===== src/rtl/cpu_pc_pkg.sv =====
// Shared types and constants for the program-counter update stage.
package cpu_pc_pkg;

  typedef enum logic {
    ST_RUN  = 1'b0,
    ST_TRAP = 1'b1
  } pc_state_e;

  localparam logic [31:0] DEF_RESET_VEC = 32'h0000_0000;
  localparam logic [31:0] DEF_TRAP_VEC  = 32'h0000_00FC;

  localparam int unsigned SRC_MDR    = 0;
  localparam int unsigned SRC_ALU    = 1;
  localparam int unsigned SRC_ALUOUT = 2;
  localparam int unsigned SRC_CONCAT = 3;
  localparam int unsigned SRC_EPC    = 4;

endpackage


===== src/rtl/pc_update_unit_if.sv =====
// Control/datapath bundle between the control unit and the PC stage.
interface pc_update_if #(
  parameter int unsigned WIDTH   = 32,
  parameter int unsigned NUM_SRC = 5,
  parameter int unsigned CNT_W   = 16
);
  localparam int unsigned SEL_W = (NUM_SRC > 1) ? $clog2(NUM_SRC) : 1;

  logic [SEL_W-1:0]         sel;
  logic [NUM_SRC*WIDTH-1:0] src_data;
  logic                     pc_write;
  logic                     pc_write_cond;
  logic                     cond_flag;
  logic                     stall;
  logic                     exc_ack;
  logic [WIDTH-1:0]         pc_out;
  logic [WIDTH-1:0]         pc_next;
  logic                     misalign_exc;
  logic [WIDTH-1:0]         bad_addr;
  logic                     sel_err;
  logic                     in_trap;
  logic [CNT_W-1:0]         upd_count;

  modport master (
    output sel, src_data, pc_write, pc_write_cond, cond_flag, stall, exc_ack,
    input  pc_out, pc_next, misalign_exc, bad_addr, sel_err, in_trap, upd_count
  );

  modport slave (
    input  sel, src_data, pc_write, pc_write_cond, cond_flag, stall, exc_ack,
    output pc_out, pc_next, misalign_exc, bad_addr, sel_err, in_trap, upd_count
  );
endinterface


===== src/rtl/pc_src_mux.sv =====
// Flattened-bus source selector; out-of-range select falls back to a given value.
module pc_src_mux #(
  parameter int unsigned WIDTH   = 32,
  parameter int unsigned NUM_SRC = 5
) (
  input  logic [((NUM_SRC > 1) ? $clog2(NUM_SRC) : 1)-1:0] sel,
  input  logic [NUM_SRC*WIDTH-1:0]                          src_data,
  input  logic [WIDTH-1:0]                                  fallback,
  output logic [WIDTH-1:0]                                  data_c,
  output logic                                              sel_ok_c
);

  // Pick src_data[sel]; flag whether sel named a real source.
  always_comb begin
    data_c   = fallback;
    sel_ok_c = 1'b0;
    for (int unsigned i = 0; i < NUM_SRC; i++) begin
      if (32'(sel) == i) begin
        data_c   = src_data[i*WIDTH +: WIDTH];
        sel_ok_c = 1'b1;
      end
    end
  end

endmodule


===== src/rtl/pc_update_unit.sv =====
// Registered PC stage: source select, write enables, alignment trap, load counter.
module pc_update_unit
  import cpu_pc_pkg::*;
#(
  parameter int unsigned      WIDTH      = 32,
  parameter int unsigned      NUM_SRC    = 5,
  parameter int unsigned      ALIGN_BITS = 2,
  parameter logic [WIDTH-1:0] RESET_VEC  = WIDTH'(DEF_RESET_VEC),
  parameter logic [WIDTH-1:0] TRAP_VEC   = WIDTH'(DEF_TRAP_VEC),
  parameter int unsigned      CNT_W      = 16
) (
  input logic          clk,
  input logic          rst_n,
  pc_update_if.slave   bus
);

  localparam logic [WIDTH-1:0] ALIGN_MASK = WIDTH'((64'(1) << ALIGN_BITS) - 64'(1));

  pc_state_e        state_q, state_d;
  logic [WIDTH-1:0] pc_q, pc_d;
  logic [WIDTH-1:0] bad_addr_q, bad_addr_d;
  logic             misalign_q, misalign_d;
  logic             sel_err_q, sel_err_d;
  logic [CNT_W-1:0] cnt_q, cnt_d;

  logic [WIDTH-1:0] pc_next_c;
  logic             sel_ok_c;
  logic             req_c;
  logic             en_c;
  logic             misaligned_c;
  logic             load_c;

  pc_src_mux #(
    .WIDTH   (WIDTH),
    .NUM_SRC (NUM_SRC)
  ) u_src_mux (
    .sel      (bus.sel),
    .src_data (bus.src_data),
    .fallback (pc_q),
    .data_c   (pc_next_c),
    .sel_ok_c (sel_ok_c)
  );

  assign req_c        = bus.pc_write | (bus.pc_write_cond & bus.cond_flag);
  assign en_c         = req_c & ~bus.stall & (state_q == ST_RUN);
  assign misaligned_c = |(pc_next_c & ALIGN_MASK);

  // Next-state, PC load, trap capture and saturating load counter.
  always_comb begin
    state_d    = state_q;
    pc_d       = pc_q;
    bad_addr_d = bad_addr_q;
    misalign_d = 1'b0;
    sel_err_d  = 1'b0;
    cnt_d      = cnt_q;
    load_c     = 1'b0;
    case (state_q)
      ST_RUN: begin
        if (en_c) begin
          if (!sel_ok_c) begin
            sel_err_d = 1'b1;
          end else if (misaligned_c) begin
            pc_d       = TRAP_VEC;
            bad_addr_d = pc_next_c;
            misalign_d = 1'b1;
            state_d    = ST_TRAP;
            load_c     = 1'b1;
          end else begin
            pc_d   = pc_next_c;
            load_c = 1'b1;
          end
        end
      end
      ST_TRAP: begin
        if (bus.exc_ack) begin
          state_d = ST_RUN;
        end
      end
      default: state_d = ST_RUN;
    endcase
    if (load_c && (cnt_q != '1)) begin
      cnt_d = cnt_q + CNT_W'(1);
    end
  end

  // State and output registers.
  always_ff @(posedge clk or negedge rst_n) begin
    if (!rst_n) begin
      state_q    <= ST_RUN;
      pc_q       <= RESET_VEC;
      bad_addr_q <= '0;
      misalign_q <= 1'b0;
      sel_err_q  <= 1'b0;
      cnt_q      <= '0;
    end else begin
      state_q    <= state_d;
      pc_q       <= pc_d;
      bad_addr_q <= bad_addr_d;
      misalign_q <= misalign_d;
      sel_err_q  <= sel_err_d;
      cnt_q      <= cnt_d;
    end
  end

  assign bus.pc_out       = pc_q;
  assign bus.pc_next      = pc_next_c;
  assign bus.misalign_exc = misalign_q;
  assign bus.bad_addr     = bad_addr_q;
  assign bus.sel_err      = sel_err_q;
  assign bus.in_trap      = (state_q == ST_TRAP);
  assign bus.upd_count    = cnt_q;

endmodule

===== src/flat_wrapper.sv =====
// flat-port wrapper written by rule: the top's interface ports become plain ports
module pc_update_unit_flat import cpu_pc_pkg::*;
#(
  parameter int unsigned      WIDTH      = 32,
  parameter int unsigned      NUM_SRC    = 5,
  parameter int unsigned      ALIGN_BITS = 2,
  parameter logic [WIDTH-1:0] RESET_VEC  = WIDTH'(DEF_RESET_VEC),
  parameter logic [WIDTH-1:0] TRAP_VEC   = WIDTH'(DEF_TRAP_VEC),
  parameter int unsigned      CNT_W      = 16
)
  (clk, rst_n, bus_sel, bus_src_data, bus_pc_write, bus_pc_write_cond, bus_cond_flag, bus_stall, bus_exc_ack, bus_pc_out, bus_pc_next, bus_misalign_exc, bus_bad_addr, bus_sel_err, bus_in_trap, bus_upd_count);
  pc_update_if #(.WIDTH(WIDTH), .NUM_SRC(NUM_SRC), .CNT_W(CNT_W)) bus_i ();
  input logic clk;
  input logic rst_n;
  input wire logic [$bits(bus_i.sel)-1:0] bus_sel;
  input wire logic [$bits(bus_i.src_data)-1:0] bus_src_data;
  input wire logic [$bits(bus_i.pc_write)-1:0] bus_pc_write;
  input wire logic [$bits(bus_i.pc_write_cond)-1:0] bus_pc_write_cond;
  input wire logic [$bits(bus_i.cond_flag)-1:0] bus_cond_flag;
  input wire logic [$bits(bus_i.stall)-1:0] bus_stall;
  input wire logic [$bits(bus_i.exc_ack)-1:0] bus_exc_ack;
  output wire logic [$bits(bus_i.pc_out)-1:0] bus_pc_out;
  output wire logic [$bits(bus_i.pc_next)-1:0] bus_pc_next;
  output wire logic [$bits(bus_i.misalign_exc)-1:0] bus_misalign_exc;
  output wire logic [$bits(bus_i.bad_addr)-1:0] bus_bad_addr;
  output wire logic [$bits(bus_i.sel_err)-1:0] bus_sel_err;
  output wire logic [$bits(bus_i.in_trap)-1:0] bus_in_trap;
  output wire logic [$bits(bus_i.upd_count)-1:0] bus_upd_count;
  assign bus_i.sel = bus_sel;
  assign bus_i.src_data = bus_src_data;
  assign bus_i.pc_write = bus_pc_write;
  assign bus_i.pc_write_cond = bus_pc_write_cond;
  assign bus_i.cond_flag = bus_cond_flag;
  assign bus_i.stall = bus_stall;
  assign bus_i.exc_ack = bus_exc_ack;
  assign bus_pc_out = bus_i.pc_out;
  assign bus_pc_next = bus_i.pc_next;
  assign bus_misalign_exc = bus_i.misalign_exc;
  assign bus_bad_addr = bus_i.bad_addr;
  assign bus_sel_err = bus_i.sel_err;
  assign bus_in_trap = bus_i.in_trap;
  assign bus_upd_count = bus_i.upd_count;
  pc_update_unit #(.WIDTH(WIDTH), .NUM_SRC(NUM_SRC), .ALIGN_BITS(ALIGN_BITS), .RESET_VEC(RESET_VEC), .TRAP_VEC(TRAP_VEC), .CNT_W(CNT_W)) u_core (.clk(clk), .rst_n(rst_n), .bus(bus_i));
endmodule

===== config.mk =====
export PLATFORM = asap7
export DESIGN_NAME = pc_update_unit_flat
export DESIGN_NICKNAME = d
export VERILOG_FILES = /design/src/rtl/cpu_pc_pkg.sv /design/src/rtl/pc_update_unit_if.sv /design/src/rtl/pc_src_mux.sv /design/src/rtl/pc_update_unit.sv /design/src/flat_wrapper.sv
export SDC_FILE = /design/constraint.sdc
export NUM_CORES = 1
export LEC_CHECK = 0
export BUFFER_PORTS_ARGS = -buffer_cell BUFx2_ASAP7_75t_R
export CAP_MARGIN = 20
export CORE_ASPECT_RATIO = 0.7
export CORE_MARGIN = 1.2
export CORE_UTILIZATION = 37
export CORNER = WC
export DETAILED_ROUTE_END_ITERATION = 16
export PLACE_DENSITY = 0.74
export SLEW_MARGIN = 20
export SYNTH_ARGS = -nofsm -noshare
export SYNTH_HDL_FRONTEND = slang
export SYNTH_SLANG_ARGS = --single-unit

===== constraint.sdc =====
# times in ps, capacitances in fF
create_clock -name clk -period 410 [get_ports clk]
set_clock_uncertainty 15 [all_clocks]
set_input_delay 20.5 -clock clk [delete_from_list [all_inputs] [get_ports clk]]
set_output_delay 20.5 -clock clk [all_outputs]
set_load 2 [all_outputs]

==> summary.txt, run 1 <==
Synthesis
  • Synth Flop Type: DFFASRHQNx1
  • Syn. warnings: 1
  • Synthesized cell area: about 81 um2
  • Synth unique cells: 33
  • Largest area contributor in the netlist: DFFASRHQNx1
  • Asr flop ratio synth: 1.000
  • Most common cell in the netlist: INVx1
  • Top cells by count, synth: 94 x INVx1, 81 x DFFASRHQNx1, 71 x AO21x1
  • Sequential-to-total area share from yosys stat: 0.3805
  • Ranking of synthesized cells by area: DFFASRHQNx1 38%, AO21x1 7.7%, OA222x2 6.5%
  • Area share of the largest cell type after synthesis: 0.3805
  • Cell count after synthesis: 640
  • Yosys reg bits: 81
  • Avg Inst Size Synth: 0.1261 um2

Timing
  • Pins Over Slew Limit: 0
  • Hold WS: 5.397 ps
  • RSZ-0062 raised after global routing: true
  • Hold Fails Final Rpt: 0
  • Final Worst Setup Slack: -39.75 ps
  • Slew @ Worst Pin: between 100 and 150 ps
  • Relative slew slack: 0.6729
  • Fmax: 2.223 GHz
  • Period utilisation layout: 1.097
  • Final setup vio count: 42
  • Tmin final: 449.8 ps

Clock tree
  • CTS max path bufs: 2
  • Clk sinks: 81
  • Root buf cell: BUFx4
  • TritonCTS Buffers: 9
  • Skew-Pair Late Insertion Delay: 97 ps
  • H-tree Lvls: 3
  • CTS tree: built
  • Clk slew on worst S/H paths: 43 ps

Routing
  • Via-to-Cell Ratio: 7.234
  • Total wire length: 3067 um
  • Initial DRC count: 202
  • Post-DRT Antenna Nets: 0
  • Drt pass-1 iters: 4
  • DRC: 0
  • Vias after detailed routing: 8796
  • Routed len/inst: 2.522 um

Floorplanning
  • Die span in y: about 15 um
  • Die area: around 300 um2
  • Core Region: 213.9 um2
  • Die X: 20.05 um
  • Top-Level Pins: 285
  • FP Rows: 45
  • Initial core utilization: 0.3773

Place
  • Gpl congestion: 0.6042
  • Placed inst area: 110.3 um2
  • HPWL Detailed: 2267 um
  • Number of port buffers: 282

Critical path
  • WP data arrival: 510 ps
  • CP dominant cell by count: OR3x1
  • Worst setup EP type: flip-flop
  • Crit-path slowest cell: DFFASRHQNx1
  • Worst-path maximum fanout: 3
  • Critical path class: flip-flop to flip-flop
  • Worst path required time: 470 ps
  • Max incr delay on CP: 101 ps
  • Critical path cell sequence: OR4x1, OR3x1, OR3x1, BUFx3, OR2x2, NOR2x1, XNOR2x2
  • Startpoint class of the critical path: flip-flop

Power
  • NetSw: ~290 uW
  • Leak: 1348 nW
  • Power per Cell Area: 6474 nW/um2
  • Switching Share: 0.3747
  • VDD IR max: 2.067 mV
  • Internal power: 481.8 uW
  • Comb power frac: 0.540
  • Flop pwr share: 0.320
  • Clk network pwr share: 0.140

Outcome
  • Failing checks: setup timing
  • Status: finished, violations left

Final layout
  • Filler cell count: between 1k and 1.5k
  • Fin area: about 120 um2
  • Antenna cell count: 0
  • Proportion of layout cells with a drive suffix above 1: 0.5409
  • Multi-input logic area: approximately 39 um2
  • Post-layout nets: 1291
  • Layout area overhead: 47.88%
  • FF+latch area: 30.71 um2

Worst hold path
  • Worst min-delay path class: input pin to flip-flop

Job
  • Max cap viols: 0

GRT
  • All-Layer GR Usage: 0.1190
  • Largest net degree at the start of global routing: 38
  • First-pass GRT wire length: 4348 um
  • Gr ovfl total: 0
  • Number of global-route vias before repair: slightly below 8k
[power groups by stage]
stage / Sequential (mW) / Combinational, mW / Clock [mW]
after floorplan: 0.255 / 0.244 / 0
after global routing: 0.249 / 0.435 / 0.115
after global placement: 0.253 / 0.384 / 0
after detailed placement: 0.253 / 0.386 / 0
after CTS: 0.247 / 0.413 / 0.110
final: 0.247 / 0.417 / 0.108
[kinds of logic (layout without fill, tap and decap cells)]
family | after synthesis | count (layout) | synth area share
compound gates | 174 | 174 | 0.2482
xor+xnor | 9 | 9 | 0.01789
buf+inv | 180 | 585 | 0.1341
flops | 81 | 81 | 0.3805
other cells | 2 | 83 | 0.001084
simple gates | 194 | 194 | 0.2182
[critical path: cells and delay by family, from the launching register on]
family | cells | cell delay (ps)
xor gates and xnor gates | 1 | 33
buffers and inverters | 1 | 35
DFF | 1 | 101
and+or+nand+nor | 5 | 243
[sequential cells by signal, summed over array words and instances, names as in the netlist]
signal,count
u_core.bus.misalign_exc,1
u_core.bus.upd_count,16
u_core.bus.pc_out,30
u_core.bus.sel_err,1
u_core.bus.bad_addr,32
u_core.bus.in_trap,1
[cells in the final DEF, fill, tap and decap left out, drive strengths merged, types with 4 or more instances in the layout]
cell       synthesis  routed
OA222             30      30
AND4              25      25
AND2              38      38
TIEHI              1      81
AOI21              5       5
OAI21              4       4
OR4                6       6
DFFASRHQN         81      81
NAND2              6       6
AO32              30      30
OR2                6       6
AO21              90      90
OR3               41      41
INV               96     102
NOR2              39      39
AND3              32      32
BUF               84     483
AOI22              7       7
XNOR2              9       9
[final timing paths]
path / slack (ps) / to / startpoint / cells past startpoint
min in group asynchronous: 14 / u_core.bus.bad_addr[14]$_DFFE_PN0P_ / rst_n / 5
min reg2reg: 70 / u_core.bus.bad_addr[1]$_DFFE_PN0P_ / u_core.bus.bad_addr[1]$_DFFE_PN0P_ / 1
max in group asynchronous: 316 / u_core.bus.upd_count[0]$_DFFE_PN0P_ / rst_n / 5
max: -40 / u_core.bus.upd_count[8]$_DFFE_PN0P_ / u_core.bus.upd_count[3]$_DFFE_PN0P_ / 7
min: 5 / u_core.bus.pc_out[29]$_DFFE_PN0P_ / bus_src_data[157] / 4
max reg2reg: -40 / u_core.bus.upd_count[8]$_DFFE_PN0P_ / u_core.bus.upd_count[3]$_DFFE_PN0P_ / 7
[metrics by stage]
stage                     utilization  total power, mW  cells  setup TNS [ps]  worst slack, ps
after floorplan                     -           0.4983    721          -335.7           -63.11
after global placement         0.5158           0.6365   1114           -1059           -31.90
after detailed placement       0.5158           0.6392   1114           -1350           -36.47
after CTS                      0.5526           0.7696   1205           -1148           -37.69
after global routing           0.5579           0.7988   1216           -1588           -50.07
final                          0.5579           0.7726   1216           -1045           -39.75
[routing by layer]
| metal | share of wire | track usage | vias to the layer above | wire, um |
|---|---|---|---|---|
| M5 | 0.055 | 0.03610 | 0 | 169 |
| M2 | 0.35 | 0.2709 | 4595 | 1060 |
| M4 | 0.18 | 0.05910 | 178 | 542 |
| M7 | 0 | 0 | - | 0 |
| M6 | 0 | 0 | 0 | 0 |
| M1 | - | - | 3093 | - |
| M3 | 0.42 | 0.2173 | 930 | 1294 |
[what timing repair did]
action / in CTS / in global routing
endpoints found under the setup margin: 72 / 55
pin swaps: 36 / 17
cloned: 2 / 3
hold buffers: 66 / 10
hold endpoints to repair: 87 / 10
setup buffers: 23 / 6
[layout make-up]
type / instances / share of cell area
tie: 83 / 0.03042
timing repair buffer: 473 / 0.3129
clock inverter: 6 / 0.004398
sequential: 81 / 0.2573
tap: 90 / 0.02199
clock buffer: 10 / 0.008308
inverter: 96 / 0.03568
multi-input combinational: 377 / 0.3290
No activity file was read; power rests on OpenSTA's default activity.
==> run 2, diff against run 1 <==
- CORE_ASPECT_RATIO: 0.7 -> 1.4
- RECOVER_POWER: not set -> 50
- SLEW_MARGIN: 20 -> 5
==> run 2 against run 1 <==
  * Worst hold slack got worse by 0.18 ps
  * Final area is 2.1% higher
  * Sequential power barely moved
  * Highest routed layer unchanged
  * Largest power group unchanged
  * The flow finishes with violations (slew limit, setup timing)
==> summary.txt, run 2 (synthesis gave the netlist of run 1 again) <==
Timing
  • Hold Fails Final Rpt: 0
  • Hold WS: 5.215 ps
  • Period utilisation layout: 1.087
  • RSZ-0062 raised after global routing: true
  • Final Worst Setup Slack: -35.87 ps
  • Relative slew slack: -0.04153
  • Final setup vio count: 43
  • Fmax: 2.243 GHz
  • Tmin final: 445.9 ps
  • Pins Over Slew Limit: 46
  • Slew @ Worst Pin: 333.3 ps

Floorplanning
  • Die area: a little under 300 um2
  • FP Rows: 64
  • Die span in y: roughly 20 um
  • Die X: ~15 um
  • Initial core utilization: 0.3760
  • Core Region: roughly 210 um2
  • Top-Level Pins: 285

Critical path
  • Worst path required time: 461 ps
  • Critical path cell sequence: OR4x1, OR3x1, OR3x1, OR3x1, OR2x2, AOI22x1
  • Critical path class: flip-flop to flip-flop
  • Kind of cell adding the most delay to the critical path: simple AND/OR/NAND/NOR gates
  • CP dominant cell by count: OR3x1
  • Crit-path slowest cell: DFFASRHQNx1
  • R2R Path End: u_core.bus.upd_count[11]$_DFFE_PN0P_
  • Worst setup startpoint: u_core.bus.upd_count[1]$_DFFE_PN0P_
  • Startpoint class of the critical path: flip-flop
  • Reg2reg path depth: 6
  • Worst setup EP type: flip-flop
  • Worst-path maximum fanout: 4
  • Reg-to-Reg Start: u_core.bus.upd_count[1]$_DFFE_PN0P_
  • FF-to-FF setup slack: -36 ps
  • Max incr delay on CP: 101 ps
  • WP data arrival: approximately 500 ps
  • Worst path bufs/invs: 0

Power
  • Switching Share: 0.3715
  • Comb power frac: 0.532
  • Internal power: just under 500 uW
  • Leak: between 1000 and 1500 nW
  • Power per Cell Area: 6428 nW/um2
  • Clk network pwr share: 0.153
  • VDD IR max: 2.107 mV
  • Flop pwr share: 0.316
  • NetSw: 290.8 uW

GRT
  • All-Layer GR Usage: 0.1152
  • Largest net degree at the start of global routing: 46
  • M4 global-route usage: 0.04190
  • Gr ovfl total: 0
  • GRT Max-Usage Layer: M3
  • Number of global-route vias before repair: about 8k
  • M2 Use GR: 0.2334
  • M3 Track Usage GR: 0.2455
  • First-pass GRT wire length: 4275 um

Routing
  • Via-to-Cell Ratio: 6.746
  • DRC: 0
  • Post-DRT Antenna Nets: 0
  • Vias after detailed routing: 8514
  • Initial DRC count: between 150 and 200
  • Drt pass-1 iters: 4
  • Routed len/inst: 2.268 um
  • Total wire length: 2862 um

Final layout
  • Layout area overhead: 50.91%
  • Max reg flops: 32
  • Multi-input logic area: 39.13 um2
  • FF+latch area: 30.71 um2
  • Proportion of layout cells with a drive suffix above 1: 0.5423
  • Final std cells w/o fill: 1262
  • Most common cell after layout, fill and taps aside: BUFx2
  • Antenna cell count: 0
  • Post-layout nets: about 1.3k
  • Filler cell count: 1160
  • Leading cell types in the layout, fill and taps excluded: 423 x BUFx2, 91 x INVx1, 81 x DFFASRHQNx1, 81 x TIEHIx1, 69 x AO21x1

Outcome
  • Failing checks: slew limit, setup timing
  • Status: finished, violations left

Worst hold path
  • WHS Endpoint: u_core.bus.bad_addr[24]$_DFFE_PN0P_
  • Hold depth: 4
  • Worst min-delay path class: input pin to flip-flop
  • Worst hold start: bus_src_data[120]

Clock tree
  • Clk sinks: a little over 80
  • Root buf cell: BUFx4
  • TritonCTS Buffers: 9
  • H-tree Lvls: 3
  • Skew-Pair Late Insertion Delay: just under 100 ps
  • CTS max path bufs: 2
  • Clk slew on worst S/H paths: 42 ps
  • CTS tree: built

Place
  • Gpl congestion: 0.5711
  • HPWL Detailed: 2129 um
  • Placed Cells: 1143
  • Number of port buffers: between 200 and 300

Job
  • Max cap viols: 0
run 2: changes by cell type in the layout (fill, tap and decap cells not counted), sizes merged:
cell	delta
BUF	+8
CKINVDC	+1
INV	-1
run 2: power by group through the flow:
stage	clock network [mW]	registers (mW)	logic, mW
after floorplan	0	0.255	0.244
after global placement	0	0.253	0.383
after detailed placement	0	0.254	0.385
after CTS	0.120	0.247	0.414
after global routing	0.126	0.250	0.435
final	0.119	0.247	0.416
run 2: worst max-delay path by stage:
stage	endpoint	slack (ps)	cells past startpoint
2_1_floorplan	u_core.bus.upd_count[11]$_DFFE_PN0P_	-63	6
6_report	u_core.bus.upd_count[11]$_DFFE_PN0P_	-36	6
3_3_place_gp	u_core.bus.upd_count[11]$_DFFE_PN0P_	-34	6
4_1_cts	u_core.bus.upd_count[11]$_DFFE_PN0P_	-39	6
3_5_place_dp	u_core.bus.upd_count[11]$_DFFE_PN0P_	-40	6
5_1_grt	u_core.bus.upd_count[11]$_DFFE_PN0P_	-49	6
run 2: stage by stage:
| stage | utilization | setup TNS [ps] | total power, mW | cell area, um2 | setup slack [ps] |
|---|---|---|---|---|---|
| floorplan | - | -335.7 | 0.4983 | 84.52 | -63.11 |
| global placement | 0.5184 | -611.3 | 0.6360 | 111.3 | -33.91 |
| detailed placement | 0.5184 | -972.3 | 0.6385 | 111.3 | -39.71 |
| CTS | 0.5632 | -402.6 | 0.7811 | 120.9 | -39.46 |
| global route | 0.5675 | -888.0 | 0.8113 | 121.8 | -48.68 |
| finish | 0.5675 | -449.9 | 0.7828 | 121.8 | -35.87 |
run 2: area by class of cell:
class | instances | share of cell area
Inverter | 96 | 0.03508
Tap cell | 128 | 0.03065
Clock buffer | 10 | 0.009218
Sequential cell | 81 | 0.2521
Tie cell | 83 | 0.02981
Clock inverter | 6 | 0.006704
Timing Repair Buffer | 481 | 0.3151
Multi-Input combinational cell | 377 | 0.3213
run 2: metal layers:
metal,part of all wire,routed length [um]
M2,0.33,940
M3,0.49,1400
M4,0.13,361
M5,0.056,160
M6,0,0
M7,0,0
run 2: worst min-delay path, cell delays in order:
cell and delay [ps]:
BUFx2 24, BUFx2 27, OA222x2 43, AO21x1 31
run 2: repair_timing:
| item | 4_1_cts | 5_1_grt |
|---|---|---|
| gates cloned | 4 | 0 |
| endpoints found under the hold margin | 95 | 7 |
| endpoints found under the setup margin | 62 | 54 |
| pin swaps | 32 | 15 |
| setup buffers | 28 | 9 |
| hold buffers | 65 | 8 |
==> run 3, diff against run 2 <==
--- a/config.mk
+++ b/config.mk
@@ -7,3 +7,2 @@
 export LEC_CHECK = 0
-export BUFFER_PORTS_ARGS = -buffer_cell BUFx2_ASAP7_75t_R
 export CAP_MARGIN = 20
@@ -14,3 +13,4 @@
 export DETAILED_ROUTE_END_ITERATION = 16
-export PLACE_DENSITY = 0.74
+export DONT_BUFFER_PORTS = 1
+export PLACE_DENSITY = 0.61
 export RECOVER_POWER = 50
==> constraint.sdc (replaced) <==
# times in ps, capacitances in fF
create_clock -name clk -period 410 [get_ports clk]
set_clock_uncertainty 15 [all_clocks]
set_input_delay 82 -clock clk [delete_from_list [all_inputs] [get_ports clk]]
set_output_delay 82 -clock clk [all_outputs]
set_load 2 [all_outputs]
==> run 3 against run 2 <==
  * The flow still finishes with violations (slew limit, setup timing)
  * Global-route usage fell by 0.75 points
  * Wire length fell by 2.5%
  * Register-to-register slack got worse by 10 ps
  * Count of clock-buffer cells in the layout rose by 1
  * Final area fell by 19%
  * Core utilization fell by 11 points
  * Via count fell by 16%
  * Cell count fell by 27%
  * Worst hold slack got worse by 1.2 ps
  * Sequential power barely moved
==> summary.txt, run 3 (synthesis gave the netlist of run 1 again) <==
Timing
  • Final setup vio count: 76
  • RSZ-0062 raised after global routing: true
  • Relative slew slack: -0.8171
  • Slew @ Worst Pin: between 500 and 600 ps
  • Fmax: 2.191 GHz
  • Hold Fails Final Rpt: 0
  • Hold WS: 4.042 ps
  • Final Worst Setup Slack: -46.37 ps
  • Setup tns final: -1526 ps
  • Pins Over Slew Limit: just over 80
  • Period utilisation layout: 1.113
  • Tmin final: 456.4 ps

Final layout
  • Layout area overhead: 21.72%
  • Proportion of layout cells with a drive suffix above 1: 0.3690
  • Most common cell after layout, fill and taps aside: INVx1
  • Final std cells w/o fill: 922
  • Antenna cell count: 0
  • Filler cell count: 1130
  • Post-layout nets: 960
  • Finished Core Util: 0.4577
  • Max reg flops: 32
  • Fin area: roughly 98 um2
  • Leading cell types in the layout, fill and taps excluded: 87 x INVx1, 81 x BUFx2, 81 x DFFASRHQNx1, 81 x TIEHIx1, 70 x AO21x1

Worst hold path
  • Worst min-delay path class: input pin to flip-flop
  • Hold depth: 3

Clock tree
  • CTS max path bufs: 2
  • TritonCTS Buffers: 9
  • Skew-Pair Late Insertion Delay: approximately 95 ps
  • Clk slew on worst S/H paths: 38 ps
  • CTS tree: built
  • Root buf cell: BUFx4
  • H-tree Lvls: 3
  • Clk sinks: a little over 80

Floorplanning
  • Die span in y: 19.87 um
  • FP Rows: 64
  • Initial core utilization: 0.3760
  • Die area: just under 300 um2
  • Core Region: approximately 210 um2
  • Top-Level Pins: between 200 and 300
  • Die X: between 10 and 15 um

Routing
  • Drt pass-1 iters: 4
  • Routed len/inst: 3.026 um
  • Post-DRT Antenna Nets: 0
  • Via-to-Cell Ratio: 7.738
  • Vias after detailed routing: a little over 7k
  • Total wire length: 2790 um
  • DRC: 0
  • Initial DRC count: 208

Power
  • VDD IR max: 1.679 mV
  • Leak: between 1000 and 1500 nW
  • Tot Pwr: 684.6 uW
  • Power per Cell Area: between 6000 and 7000 nW/um2

GRT
  • First-pass GRT wire length: approximately 4000 um
  • Gr ovfl total: 0
  • All-Layer GR Usage: 0.1077
  • Largest net degree at the start of global routing: 82
  • Number of global-route vias before repair: 6607

Place
  • Number of port buffers: 0
  • Gpl congestion: 0.5810
  • Placed inst area: roughly 91 um2
  • Dpl ws: -51.68 ps
  • HPWL Detailed: 2066 um
  • Placed Cells: 847

Critical path
  • FF-to-FF setup slack: -46 ps
  • Worst setup EP type: flip-flop
  • Critical path class: flip-flop to flip-flop
  • Startpoint class of the critical path: flip-flop
  • Worst path required time: 462 ps
  • Worst-path maximum fanout: 5
  • WP data arrival: slightly above 500 ps
  • Reg2reg path depth: 7

Job
  • Max cap viols: 0

Outcome
  • Status: finished, violations left
  • Failing checks: slew limit, setup timing
## run 3: worst max-delay path, stage by stage (launching register included)
cell and delay (ps):
DFFASRHQNx1 93, INVx1 22, OR4x2 78, BUFx3 38, AO21x1 43, BUFx3 35, OR4x1 60, XNOR2x2 45
## run 3: layout make-up
type,instances,area (um2),area share
Tap cell,128,3.732,0.03800
Tie cell,83,3.630,0.03696
Timing Repair Buffer,142,13.94,0.1419
Inverter,96,4.432,0.04512
Clock buffer,11,1.196,0.01217
Clock inverter,4,0.3353,0.003414
Multi-Input combinational cell,377,40.26,0.4098
Sequential cell,81,30.71,0.3126
## run 3: path summary, 6_finish.rpt
path                                                    start                                  end
min in group asynchronous                               rst_n    u_core.bus.pc_out[21]$_DFFE_PN0P_
max reg2reg                      u_core.bus.in_trap$_DFF_PN0_  u_core.bus.upd_count[3]$_DFFE_PN0P_
min                                                 bus_stall         u_core.bus.sel_err$_DFF_PN0_
max                              u_core.bus.in_trap$_DFF_PN0_  u_core.bus.upd_count[3]$_DFFE_PN0P_
max in group asynchronous                               rst_n     u_core.bus.pc_out[7]$_DFFE_PN0P_
min reg2reg                u_core.bus.bad_addr[1]$_DFFE_PN0P_   u_core.bus.bad_addr[1]$_DFFE_PN0P_
## run 3: metal layers
metal  routed length (um)  share of wire  vias to the layer above  global-route usage
M1                      -              -                     2430                   -
M5                    237          0.085                        0             0.04716
M6                      0              0                        0                   0
M2                    846           0.30                     3782              0.1977
M7                      0              0                        -                   0
M3                   1313           0.47                      716              0.2226
M4                    394           0.14                      206             0.06042
## run 3: report_power, final
part / internal (mW) / switching, mW
Sequential: 0.225 / 0.0251
Combinational: 0.151 / 0.173
Clock: 0.0445 / 0.0654
## run 3: repair_timing
item / CTS / global route
pin swaps: 81 / 31
setup buffers: 35 / 14
hold buffers: 4 / 2
gates cloned: 5 / 2
endpoints found under the setup margin: 77 / 82
endpoints found under the hold margin: 83 / 2
